[config.mk]
export PLATFORM = ihp-sg13g2
export DESIGN_NAME = de2i_150_qsys_nios2_oci_dct_packer_flat
export DESIGN_NICKNAME = d
export VERILOG_FILES = /design/src/rtl/de2i_150_qsys_nios2_oci_dct_pkg.sv /design/src/rtl/de2i_150_qsys_nios2_oci_dct_packer_if.sv /design/src/rtl/de2i_150_qsys_nios2_oci_dct_outreg.sv /design/src/rtl/de2i_150_qsys_nios2_oci_dct_packer.sv /design/src/flat_wrapper.sv
export SDC_FILE = /design/constraint.sdc
export NUM_CORES = 1
export LEC_CHECK = 0
export BUFFER_PORTS_ARGS = -buffer_cell sg13g2_buf_2
export CORE_UTILIZATION = 50
export CTS_CLUSTER_DIAMETER = 30
export DETAILED_ROUTE_END_ITERATION = 12
export PLACE_DENSITY = 0.8
export SETUP_SLACK_MARGIN = 0.15
export SLEW_MARGIN = 20
export SYNTH_ARGS = -nofsm -noshare
export SYNTH_HDL_FRONTEND = slang
export SYNTH_SLANG_ARGS = --single-unit
[constraint.sdc]
create_clock -name clk -period 1.8 [get_ports clk]
set_clock_uncertainty 0.05 [all_clocks]
set_input_delay 0 -clock clk [delete_from_list [all_inputs] [get_ports clk]]
set_output_delay 0 -clock clk [all_outputs]
set_load 0.01 [all_outputs]
[src/rtl/de2i_150_qsys_nios2_oci_dct_pkg.sv]
// Shared widths and sequencing states for the trace symbol packer.
package de2i_150_qsys_nios2_oci_dct_pkg;

  localparam int DCT_SYM_W = 2;
  localparam int DCT_SLOTS = 15;
  localparam int DCT_BUF_W = 30;
  localparam int DCT_CNT_W = 4;

  typedef enum logic [1:0] {
    ACCUM = 2'd0,
    DRAIN = 2'd1,
    ENDED = 2'd2
  } dct_state_e;

endpackage

[src/rtl/de2i_150_qsys_nios2_oci_dct_packer_if.sv]
// Symbol input and packed-word output handshakes of the trace packer.
interface de2i_150_qsys_nios2_oci_dct_packer_if;
  import de2i_150_qsys_nios2_oci_dct_pkg::*;

  logic                 sym_valid;
  logic [DCT_SYM_W-1:0] sym_data;
  logic                 sym_ready;
  logic                 dct_valid;
  logic [DCT_BUF_W-1:0] dct_buffer;
  logic [DCT_CNT_W-1:0] dct_count;
  logic                 dct_ready;

  modport master (
    output sym_valid, sym_data, dct_ready,
    input  sym_ready, dct_valid, dct_buffer, dct_count
  );

  modport slave (
    input  sym_valid, sym_data, dct_ready,
    output sym_ready, dct_valid, dct_buffer, dct_count
  );

endinterface

[src/rtl/de2i_150_qsys_nios2_oci_dct_outreg.sv]
// Single-entry output holding register; contents persist after the word is taken.
module de2i_150_qsys_nios2_oci_dct_outreg
  import de2i_150_qsys_nios2_oci_dct_pkg::*;
(
  input  logic                 clk,
  input  logic                 reset,
  input  logic                 load,
  input  logic [DCT_BUF_W-1:0] load_buffer,
  input  logic [DCT_CNT_W-1:0] load_count,
  input  logic                 dct_ready,
  output logic                 dct_valid,
  output logic [DCT_BUF_W-1:0] dct_buffer,
  output logic [DCT_CNT_W-1:0] dct_count,
  output logic                 out_free
);

  assign out_free = !dct_valid || dct_ready;

  always_ff @(posedge clk) begin
    if (reset) begin
      dct_valid  <= 1'b0;
      dct_buffer <= '0;
      dct_count  <= '0;
    end else if (load) begin
      dct_valid  <= 1'b1;
      dct_buffer <= load_buffer;
      dct_count  <= load_count;
    end else if (dct_ready) begin
      dct_valid  <= 1'b0;
    end
  end

endmodule

[src/rtl/de2i_150_qsys_nios2_oci_dct_packer.sv]
// Packs 2-bit trace symbols into 15-slot words and drains them at end of test.
//   state | meaning
//   ACCUM | accepting symbols, words emitted when full or flushed
//   DRAIN | input closed, remaining partial word pushed out
//   ENDED | everything drained, terminal until reset
module de2i_150_qsys_nios2_oci_dct_packer
  import de2i_150_qsys_nios2_oci_dct_pkg::*;
(
  input  logic clk,
  input  logic reset,
  input  logic flush,
  input  logic test_ending,
  output logic test_has_ended,
  de2i_150_qsys_nios2_oci_dct_packer_if.slave bus
);

  localparam logic [DCT_CNT_W-1:0] FULL_CNT = DCT_CNT_W'(DCT_SLOTS);

  dct_state_e           state, state_next;
  logic [DCT_BUF_W-1:0] acc, acc_next;
  logic [DCT_CNT_W-1:0] acc_cnt, acc_cnt_next;
  logic                 flush_pending, flush_pending_next;
  logic                 accept, move, out_free;

  assign bus.sym_ready  = (state == ACCUM) && (acc_cnt < FULL_CNT);
  assign accept         = bus.sym_valid && bus.sym_ready;
  assign test_has_ended = (state == ENDED);

  assign move = out_free && ((acc_cnt == FULL_CNT) ||
                             (flush_pending && acc_cnt != '0) ||
                             (state == DRAIN && acc_cnt != '0));

  always_ff @(posedge clk) begin
    if (reset) begin
      state         <= ACCUM;
      acc           <= '0;
      acc_cnt       <= '0;
      flush_pending <= 1'b0;
    end else begin
      state         <= state_next;
      acc           <= acc_next;
      acc_cnt       <= acc_cnt_next;
      flush_pending <= flush_pending_next;
    end
  end

  always_comb begin
    state_next         = state;
    acc_next           = acc;
    acc_cnt_next       = acc_cnt;
    flush_pending_next = flush_pending;

    case (state)
      ACCUM:   if (test_ending) state_next = DRAIN;
      DRAIN:   if (acc_cnt == '0 && !bus.dct_valid) state_next = ENDED;
      ENDED:   state_next = ENDED;
      default: state_next = ACCUM;
    endcase

    // Clearing first lets a symbol taken in the move cycle fall into slot 0.
    if (move) begin
      acc_next     = '0;
      acc_cnt_next = '0;
    end
    if (accept) begin
      acc_next[{acc_cnt_next, 1'b0} +: DCT_SYM_W] = bus.sym_data;
      acc_cnt_next = acc_cnt_next + 1'b1;
    end

    // A flush raised during a move only applies to the symbol that started the new word.
    if (move) flush_pending_next = flush && accept;
    else      flush_pending_next = (flush_pending || flush) && (acc_cnt_next != '0);
  end

  de2i_150_qsys_nios2_oci_dct_outreg u_outreg (
    .clk         (clk),
    .reset       (reset),
    .load        (move),
    .load_buffer (acc),
    .load_count  (acc_cnt),
    .dct_ready   (bus.dct_ready),
    .dct_valid   (bus.dct_valid),
    .dct_buffer  (bus.dct_buffer),
    .dct_count   (bus.dct_count),
    .out_free    (out_free)
  );

endmodule
[src/flat_wrapper.sv]
// flat-port wrapper written by rule: the top's interface ports become plain ports
module de2i_150_qsys_nios2_oci_dct_packer_flat import de2i_150_qsys_nios2_oci_dct_pkg::*;
  (clk, reset, flush, test_ending, test_has_ended, bus_sym_valid, bus_sym_data, bus_dct_ready, bus_sym_ready, bus_dct_valid, bus_dct_buffer, bus_dct_count);
  de2i_150_qsys_nios2_oci_dct_packer_if bus_i ();
  input  logic clk;
  input  logic reset;
  input  logic flush;
  input  logic test_ending;
  output logic test_has_ended;
  input wire logic [$bits(bus_i.sym_valid)-1:0] bus_sym_valid;
  input wire logic [$bits(bus_i.sym_data)-1:0] bus_sym_data;
  input wire logic [$bits(bus_i.dct_ready)-1:0] bus_dct_ready;
  output wire logic [$bits(bus_i.sym_ready)-1:0] bus_sym_ready;
  output wire logic [$bits(bus_i.dct_valid)-1:0] bus_dct_valid;
  output wire logic [$bits(bus_i.dct_buffer)-1:0] bus_dct_buffer;
  output wire logic [$bits(bus_i.dct_count)-1:0] bus_dct_count;
  assign bus_i.sym_valid = bus_sym_valid;
  assign bus_i.sym_data = bus_sym_data;
  assign bus_i.dct_ready = bus_dct_ready;
  assign bus_sym_ready = bus_i.sym_ready;
  assign bus_dct_valid = bus_i.dct_valid;
  assign bus_dct_buffer = bus_i.dct_buffer;
  assign bus_dct_count = bus_i.dct_count;
  de2i_150_qsys_nios2_oci_dct_packer u_core (.clk(clk), .reset(reset), .flush(flush), .test_ending(test_ending), .test_has_ended(test_has_ended), .bus(bus_i));
endmodule
[ihp-sg13g2_excerpts/config.mk]
# From ihp-sg13g2/config.mk (excerpt)
# A value set with ?= is a default, which the design's own settings replace.
export DONT_USE_CELLS += \
sg13g2_lgcp_1 \
sg13g2_sighold \
sg13g2_slgcp_1 \
sg13g2_dfrbp_2
export IO_PLACER_V ?= Metal2
export IO_PLACER_H ?= Metal3
export MIN_ROUTING_LAYER    ?= Metal2
export MAX_ROUTING_LAYER    ?= Metal5
[ihp-sg13g2_excerpts/tech.lef]
# From ihp-sg13g2/lef/sg13g2_tech.lef (excerpt)
LAYER Metal1
  TYPE ROUTING ;
  DIRECTION HORIZONTAL ;
  PITCH 0.42 ;
  WIDTH 0.16 ;
END Metal1
LAYER Metal2
  TYPE ROUTING ;
  DIRECTION VERTICAL ;
  PITCH 0.48 ;
  WIDTH 0.20 ;
END Metal2
LAYER Metal3
  TYPE ROUTING ;
  DIRECTION HORIZONTAL ;
  PITCH 0.42 ;
  WIDTH 0.20 ;
END Metal3
LAYER Metal4
  TYPE ROUTING ;
  DIRECTION VERTICAL ;
  PITCH 0.48 ;
  WIDTH 0.20 ;
END Metal4
LAYER Metal5
  TYPE ROUTING ;
  DIRECTION HORIZONTAL ;
  PITCH 0.42 ;
  WIDTH 0.20 ;
END Metal5
# From ihp-sg13g2/lef/sg13g2_stdcell.lef (excerpt)
SITE CoreSite
  CLASS CORE ;
  SIZE 0.48 BY 3.78 ;
END CoreSite
[ihp-sg13g2_excerpts/setRC.tcl]
# From ihp-sg13g2/setRC.tcl (excerpt)
# Resistance in kohm and capacitance in pF, per um of wire. Final timing uses extracted values instead.
set_layer_rc -layer Metal2 -resistance 2.53519E-03 -capacitance 1.69121E-04
set_layer_rc -layer Metal3 -resistance 1.54329E-03 -capacitance 1.82832E-04
set_layer_rc -layer Metal4 -resistance 6.31424E-04 -capacitance 1.66454E-04
set_layer_rc -layer Metal5 -resistance 6.84051E-04 -capacitance 8.57431E-05
set_wire_rc -signal -resistance 2.07259E-03 -capacitance 1.73072E-04
set_wire_rc -clock -resistance 2.48603E-03 -capacitance 1.44812E-04
[ihp-sg13g2_excerpts/cells.lib]
/* Parts of the Liberty data used for synthesis and timing (excerpt, values as in the source).
   Cells: for some kinds of gate, the type with the most total area after synthesis. Some cells of
   the worst setup path after synthesis are included. Some of that path's arcs have their delay
   table, in full. Of an arc's conditions, only those that set its delay on the path are kept.
   Further tables are examples, with their first few index points only. Everything else is left out.
   */
/* ihp-sg13g2/lib/sg13g2_stdcell_typ_1p20V_25C.lib */
library (sg13g2_stdcell_typ_1p20V_25C) {
  delay_model : table_lookup;
  capacitive_load_unit (1,pf);
  leakage_power_unit : "1pW";
  time_unit : "1ns";
  voltage_unit : "1V";
  input_threshold_pct_fall : 50;
  input_threshold_pct_rise : 50;
  nom_temperature : 25;
  nom_voltage : 1.2;
  output_threshold_pct_fall : 50;
  output_threshold_pct_rise : 50;
  slew_lower_threshold_pct_fall : 20;
  slew_lower_threshold_pct_rise : 20;
  slew_upper_threshold_pct_fall : 80;
  slew_upper_threshold_pct_rise : 80;
  operating_conditions (sg13g2_stdcell_typ_1p20V_25C) {
    process : 1;
    temperature : 25;
    voltage : 1.2;
  }
  lu_table_template (TIMING_DELAY_7x7ds1) {
    variable_1 : input_net_transition;
    variable_2 : total_output_net_capacitance;
  }
  power_lut_template (passive_POWER_7x1ds1) {
    variable_1 : input_transition_time;
  }
  cell (sg13g2_a21oi_1) {
    area : 9.072;
    cell_leakage_power : 114.477;
    pin (Y) {
      direction : "output";
      function : "!((A1*A2)+B1)";
    }
    pin (A1) {
      direction : "input";
      capacitance : 0.00301392;
      rise_capacitance : 0.00298592;
      fall_capacitance : 0.00304192;
    }
    pin (A2) {
      direction : "input";
      capacitance : 0.00304949;
      rise_capacitance : 0.00309582;
      fall_capacitance : 0.00300316;
    }
    pin (B1) {
      direction : "input";
      capacitance : 0.00287829;
      rise_capacitance : 0.0029488;
      fall_capacitance : 0.00280779;
    }
  }
  cell (sg13g2_dfrbpq_1) {
    area : 48.9888;
    cell_leakage_power : 510.516;
    pin (Q) {
      direction : "output";
      function : "IQ";
      timing () {
        related_pin : "CLK";
        timing_sense : non_unate;
        timing_type : rising_edge;
        cell_fall (TIMING_DELAY_7x7ds1) {
          index_1 ("0.0186, 0.0966, 0.174, 0.3294, 0.6408, 1.263, 2.5074");
          index_2 ("0.001, 0.0234, 0.039, 0.0648, 0.108, 0.18, 0.3");
          values ( \
            "0.154285, 0.209118, 0.243731, 0.300859, 0.396453, 0.555453, 0.820278", \
            "0.191894, 0.246853, 0.281603, 0.338701, 0.434144, 0.593605, 0.857955", \
            "0.217177, 0.272107, 0.306819, 0.363899, 0.459339, 0.618299, 0.883161", \
            "0.253708, 0.308658, 0.343414, 0.400468, 0.495945, 0.654813, 0.919667", \
            "0.304544, 0.359502, 0.394272, 0.451322, 0.546755, 0.705678, 0.97054", \
            "0.373717, 0.428682, 0.463415, 0.520528, 0.615938, 0.774976, 1.03977", \
            "0.460282, 0.51517, 0.549932, 0.607023, 0.702482, 0.861511, 1.12629" \
          );
        }
      }
    }
    pin (CLK) {
      direction : "input";
      capacitance : 0.00276968;
      rise_capacitance : 0.00296935;
      fall_capacitance : 0.00253673;
      internal_power () {
        rise_power (passive_POWER_7x1ds1) {
          index_1 ("0.0186, 0.0966, 0.174");
          values ( \
            "0.0110468, 0.0106605, 0.0106869" \
          );
        }
      }
    }
    pin (D) {
      direction : "input";
      capacitance : 0.00141962;
      rise_capacitance : 0.00140953;
      fall_capacitance : 0.00142972;
    }
    pin (RESET_B) {
      direction : "input";
      capacitance : 0.00508666;
      rise_capacitance : 0.00509659;
      fall_capacitance : 0.00507838;
    }
    ff (IQ,IQN) {
      clear : "RESET_B'";
      clocked_on : "CLK";
      next_state : "D";
    }
  }
  cell (sg13g2_nand2_1) {
    area : 7.2576;
    cell_leakage_power : 81.2456;
    pin (Y) {
      direction : "output";
      function : "!(A*B)";
    }
    pin (A) {
      direction : "input";
      capacitance : 0.00288593;
      rise_capacitance : 0.00292764;
      fall_capacitance : 0.00284422;
    }
    pin (B) {
      direction : "input";
      capacitance : 0.00297812;
      rise_capacitance : 0.00309603;
      fall_capacitance : 0.0028602;
    }
  }
  cell (sg13g2_nand4_1) {
    area : 10.8864;
    pin (Y) {
      direction : "output";
      function : "!(A*B*C*D)";
      timing () {
        related_pin : "D";
        timing_sense : negative_unate;
        timing_type : combinational;
        cell_fall (TIMING_DELAY_7x7ds1) {
          index_1 ("0.0186, 0.0966, 0.174, 0.3294, 0.6408, 1.263, 2.5074");
          index_2 ("0.001, 0.0234, 0.039, 0.0648, 0.108, 0.18, 0.3");
          values ( \
            "0.0829563, 0.26089, 0.383439, 0.585524, 0.924268, 1.4886, 2.429", \
            "0.108794, 0.289985, 0.412895, 0.615797, 0.954387, 1.51909, 2.45905", \
            "0.1265, 0.313436, 0.436884, 0.639755, 0.978807, 1.54337, 2.48389", \
            "0.15249, 0.354015, 0.480567, 0.684932, 1.02435, 1.58912, 2.53059", \
            "0.187634, 0.422377, 0.557601, 0.77073, 1.11463, 1.68012, 2.62139", \
            "0.228723, 0.531543, 0.685669, 0.918641, 1.28188, 1.86062, 2.80524", \
            "0.284925, 0.693449, 0.885356, 1.15815, 1.56272, 2.18255, 3.1595" \
          );
        }
      }
    }
    pin (A) {
      direction : "input";
      capacitance : 0.00287103;
      rise_capacitance : 0.00290247;
      fall_capacitance : 0.00283958;
    }
    pin (B) {
      direction : "input";
      capacitance : 0.00301034;
      rise_capacitance : 0.00310698;
      fall_capacitance : 0.00291369;
    }
    pin (C) {
      direction : "input";
      capacitance : 0.00302907;
      rise_capacitance : 0.00313842;
      fall_capacitance : 0.00291972;
    }
    pin (D) {
      direction : "input";
      capacitance : 0.00299934;
      rise_capacitance : 0.00312127;
      fall_capacitance : 0.00287742;
    }
  }
  cell (sg13g2_o21ai_1) {
    area : 9.072;
    cell_leakage_power : 126.64;
    pin (Y) {
      direction : "output";
      function : "!((A1+A2)*B1)";
      timing () {
        related_pin : "B1";
        timing_sense : negative_unate;
        timing_type : combinational;
        when : "(!A1 * A2)";
        cell_rise (TIMING_DELAY_7x7ds1) {
          index_1 ("0.0186, 0.0966, 0.174, 0.3294, 0.6408, 1.263, 2.5074");
          index_2 ("0.001, 0.0234, 0.039, 0.0648, 0.108, 0.18, 0.3");
          values ( \
            "0.0262113, 0.103863, 0.156151, 0.242507, 0.386914, 0.627693, 1.0289", \
            "0.049992, 0.147256, 0.200681, 0.287231, 0.43188, 0.672791, 1.0747", \
            "0.0625123, 0.18345, 0.241251, 0.329751, 0.474512, 0.715363, 1.11694", \
            "0.0802571, 0.241576, 0.311932, 0.411152, 0.56194, 0.803997, 1.20556", \
            "0.103777, 0.328262, 0.421662, 0.547293, 0.722422, 0.979961, 1.38616", \
            "0.13537, 0.446501, 0.576663, 0.744918, 0.972709, 1.28196, 1.72688", \
            "0.176977, 0.604649, 0.788552, 1.02673, 1.33513, 1.7471, 2.29607" \
          );
        }
      }
    }
    pin (A1) {
      direction : "input";
      capacitance : 0.00337155;
      rise_capacitance : 0.00346418;
      fall_capacitance : 0.00327892;
    }
    pin (A2) {
      direction : "input";
      capacitance : 0.0033406;
      rise_capacitance : 0.00352754;
      fall_capacitance : 0.00315366;
    }
    pin (B1) {
      direction : "input";
      capacitance : 0.00320963;
      rise_capacitance : 0.00329962;
      fall_capacitance : 0.00311964;
    }
  }
}
## Cells and area after synthesis, for the excerpt's cell types

Instances and area:

| cell type | count | area (um2) |
|---|---|---|
| dfrbpq_1 | 72 | 3527.2 |
| nand2_1 | 83 | 602.4 |
| a21oi_1 | 46 | 417.3 |
| o21ai_1 | 21 | 190.5 |
| nand4_1 | 9 | 98.0 |
| types not in the excerpt (29) | 140 | 1493.0 |
| all cells | 371 | 6328.4 |

## Slew, load and delay along the worst setup path after synthesis

Ideal clock, no wire load.

| start of the path | value |
|---|---|
| kind | flip-flop to flip-flop |
| launch clock arrival | 0.0000 ns |

Arc by arc:

| cell type | timing arc | edge in and out | input slew (ns) | output load (pF) | cell delay (ns) | output arrival (ns) |
|---|---|---|---|---|---|---|
| dfrbpq_1 | CLK -> Q | rise -> fall | 0.0000 | 0.0138 | 0.1767 | 0.1767 |
| buf_8 | A -> X | fall -> fall | 0.0513 | 0.0310 | 0.0892 | 0.2660 |
| o21ai_1 | A1 -> Y | fall -> rise | 0.0282 | 0.0031 | 0.0852 | 0.3512 |
| nand4_1 | D -> Y | rise -> fall | 0.0690 | 0.0133 | 0.1987 | 0.5499 |
| nor2_1 | B -> Y | fall -> rise | 0.1831 | 0.0124 | 0.1576 | 0.7074 |
| nand4_1 | D -> Y | rise -> fall | 0.1421 | 0.0031 | 0.1367 | 0.8441 |
| o21ai_1 | B1 -> Y | fall -> rise | 0.0826 | 0.0014 | 0.0474 | 0.8916 |

| at the end point | value |
|---|---|
| arrival time | 0.8916 ns |
| required time | 1.6232 ns |
| slack | 0.7317 ns |

==> results by group <==
Status
  • Run status: finished with violations
  • Failing checks: fanout limit

Power
  • Power per cell area: 476 nW/um^2
  • Power consumption: 3680 uW
  • Maximum vdd drop: 5.94 mV
  • Leakage component of the power: 0.322 uW

STA
  • Pins over their slew limit: 0
  • Final setup violation count: 0
  • Crit share post-route: 0.877
  • Unrepaired setup endpoints after global routing: false
  • F_max: 0.633 GHz
  • Sum of negative setup slack: 0 ns
  • Measured slew at the worst slew-check pin: 0.404 ns
  • Max-Slew Margin vs Limit: 0.839
  • Pins over their fanout limit: 1
  • Final number of hold-violating endpoints: 0
  • Post-route minimum period: 1.58 ns

Worst setup path
  • Critical path origin: u_core.acc_cnt[2]
  • R2r worst-path depth: 6
  • Maximum fanout encountered on the critical timing path: 8
  • Endpoint of the worst setup timing path: u_core.flush_pending
  • Critical path data arrival time: 1.74 ns
  • Critical path endpoint category: register
  • Worst Setup Path Type: register to register
  • CP Launch Type: register
  • Endpoint of the lowest-slack register-to-register path: u_core.flush_pending
  • CP Data Required Time: roughly 2.0 ns
  • Startpoint of the worst-slack reg-to-reg timing path: u_core.acc_cnt[2]
  • Setup slack of the worst register-to-register path: 0.22 ns

Clocking
  • Sinks on Clock Net: 72
  • TritonCTS clock tree: built
  • TritonCTS buffer count: 17
  • Post-CTS setup repair buffer count: 0
  • Insertion delay to the later sink of the worst-skew pair: between 0.3 and 0.4 ns
  • CTS HTree Levels: 4
  • Clock edge transition at the registers on the reported setup and hold paths: 0.04 ns
  • Buffer cell driving the clock tree root: sg13g2_buf_4
  • CTS Buffer Depth: 2

Global routing
  • Initial antenna violation count: 0
  • Vias in the first global route: approximately 3000
  • Maximum number of pins on one net before global-route repair: 17
  • GRT Total Usage: 0.0771
  • Global-route wire length before repair: 18800 microns
  • Residual overflow from global routing: 0

Logic synthesis
  • Post-synthesis cell type count: 34
  • Warnings from Yosys: 1
  • Post-synthesis sequential area ratio: 0.557
  • Syn_area_per_cell: 17.1 sq um
  • Flip-flop and latch count after synthesis: 72
  • Syn Inst Count: 371
  • Post-Syn Area: ~6300 sq um

Route
  • Routed wire length per instance: 21.8 microns
  • Overall routed net length: approximately 11000 microns
  • Remaining antenna violation count after routing: 0
  • DRC violations left: 0
  • Vias post-DR: just under 3000
  • Number of DRC markers in iteration 0: 205
  • 1st-pass router iterations: 4
  • Vias per Instance: 5.59

Die
  • Tap cells: 0
  • Row Count: 29
  • I/O Pins: 45
  • Area of the placeable core: 12300 sq um
  • Vertical extent of the die: 148 microns
  • Overall die area: approximately 22000 sq um
  • Initial Utilization: 0.516
  • Die Wd: 148 microns

Finish
  • Util after Layout: 0.630
  • Net count reported at finish: 526
  • Synthesis-to-layout area growth: 22.0%
  • Leading cell types in the layout, fill and taps excluded: sg13g2_nand2_1 (83), sg13g2_dfrbpq_1 (72), sg13g2_tiehi (72)
  • Leading cell type in the layout, fill and taps excluded: sg13g2_nand2_1
  • Final design instance area without fill: 7720 sq um
  • Diodes inserted: 0
  • Proportion of layout cells with a drive suffix above 1: 0.151

Placement
  • Placed cell area: 7140 sq um
  • Routability-driven placement congestion ratio: slightly above 0.5
  • # port buffers: 44
  • HPWL after detailed placement: between 8000 and 9000 microns

Worst hold path
  • Worst min-delay path class: input port to register

Flow run
  • Max-cap viol count: 0
==> cell usage after synthesis (all sizes together) <==
master   n  area share
mux2     8       0.023
and4     2      0.0052
and3     3      0.0060
o21ai   21       0.030
or2      2      0.0032
nand4    9       0.015
or3      2      0.0043
tiehi    1      0.0011
xnor2    1      0.0023
a21oi   48       0.071
nand2b   5      0.0072
nand3   15       0.022
nor4     3      0.0069
inv     12       0.010
nor2b    7       0.011
a22oi    6       0.010
nor3     7       0.011
a21o     7       0.014
dfrbpq  72        0.56
xor2     1      0.0023
and2    11       0.016
nor2    24       0.029
nand2   83       0.095
buf     21       0.047
==> per-layer routing <==
metal   global-route usage  vias to the layer above  wire length (microns)
Metal5                   0                        -                     37
Metal4             0.00403                        5                    555
Metal2               0.204                     1289                   6170
Metal1                   -                     1539                      -
Metal3               0.112                       95                   4670
==> logic make-up (layout without fill, tap and decap cells) <==
family	after synthesis	in the layout	synth area share
other	1	72	0.00115
buffers and inverters	33	115	0.0573
and+or+nand+nor	173	173	0.232
xor gates and xnor gates	2	2	0.00459
AOI/OAI and AO/OA	82	82	0.125
muxes	8	8	0.0229
DFF	72	72	0.557
==> final cells by class <==
type	count	area [sq um]
Clock buffer	17	392
Clock inverter	8	43.5
Fill cell	630	4540
Inverter	12	65.3
Multi-Input combinational cell	265	2440
Sequential cell	72	3530
Tie cell	72	523
Timing Repair Buffer	78	728
==> how the worst min path moves through the flow <==
stage | endpoint | cells past startpoint | startpoint
floorplan | u_core.flush_pending | 2 | flush
detailed placement | u_core.u_outreg.dct_buffer[5] | 2 | reset
global placement | u_core.u_outreg.dct_buffer[1] | 2 | reset
global route | u_core.u_outreg.dct_buffer[0] | 3 | reset
finish | u_core.u_outreg.dct_buffer[1] | 3 | reset
CTS | u_core.u_outreg.dct_buffer[1] | 3 | reset
==> report_power, final <==
group	switching (uW)	internal (uW)
clock	433	683
combinational	223	111
sequential	22.6	2200
==> state kept, by name, summed over array words and instances, names as in the netlist <==
signal                      flops
u_core.acc                     30
u_core.u_outreg.dct_buffer     30
u_core.acc_cnt                  4
u_core.u_outreg.dct_count       4
u_core.state                    2
u_core.flush_pending            1
u_core.u_outreg.dct_valid       1
==> worst max-delay path, cell delays in order (launching register included) <==
cell and delay, ns:
sg13g2_dfrbpq_1 0.26, sg13g2_and4_2 0.24, sg13g2_or3_1 0.13, sg13g2_nand2_1 0.22
sg13g2_a21oi_1 0.13, sg13g2_nor3_1 0.05, sg13g2_dlygate4sd3_1 0.38
==> per-stage QoR <==
step / setup slack, ns / hold slack [ns] / cells
2_1_floorplan: 0.732 / 0.0522 / 442
3_3_place_gp: 0.374 / 0.125 / 491
3_5_place_dp: 0.313 / 0.123 / 491
4_1_cts: 0.219 / 0.135 / 524
5_1_grt: 0.153 / 0.113 / 524
6_report: 0.221 / 0.146 / 524
==> timing repair <==
| item | 4_1_cts | 5_1_grt |
|---|---|---|
| endpoints found under the setup margin | 0 | 7 |
| hold buffers | 8 | 0 |
| hold endpoints to repair | 32 | 0 |
| resized for setup | 0 | 1 |
No activity file was read; power rests on OpenSTA's default activity.
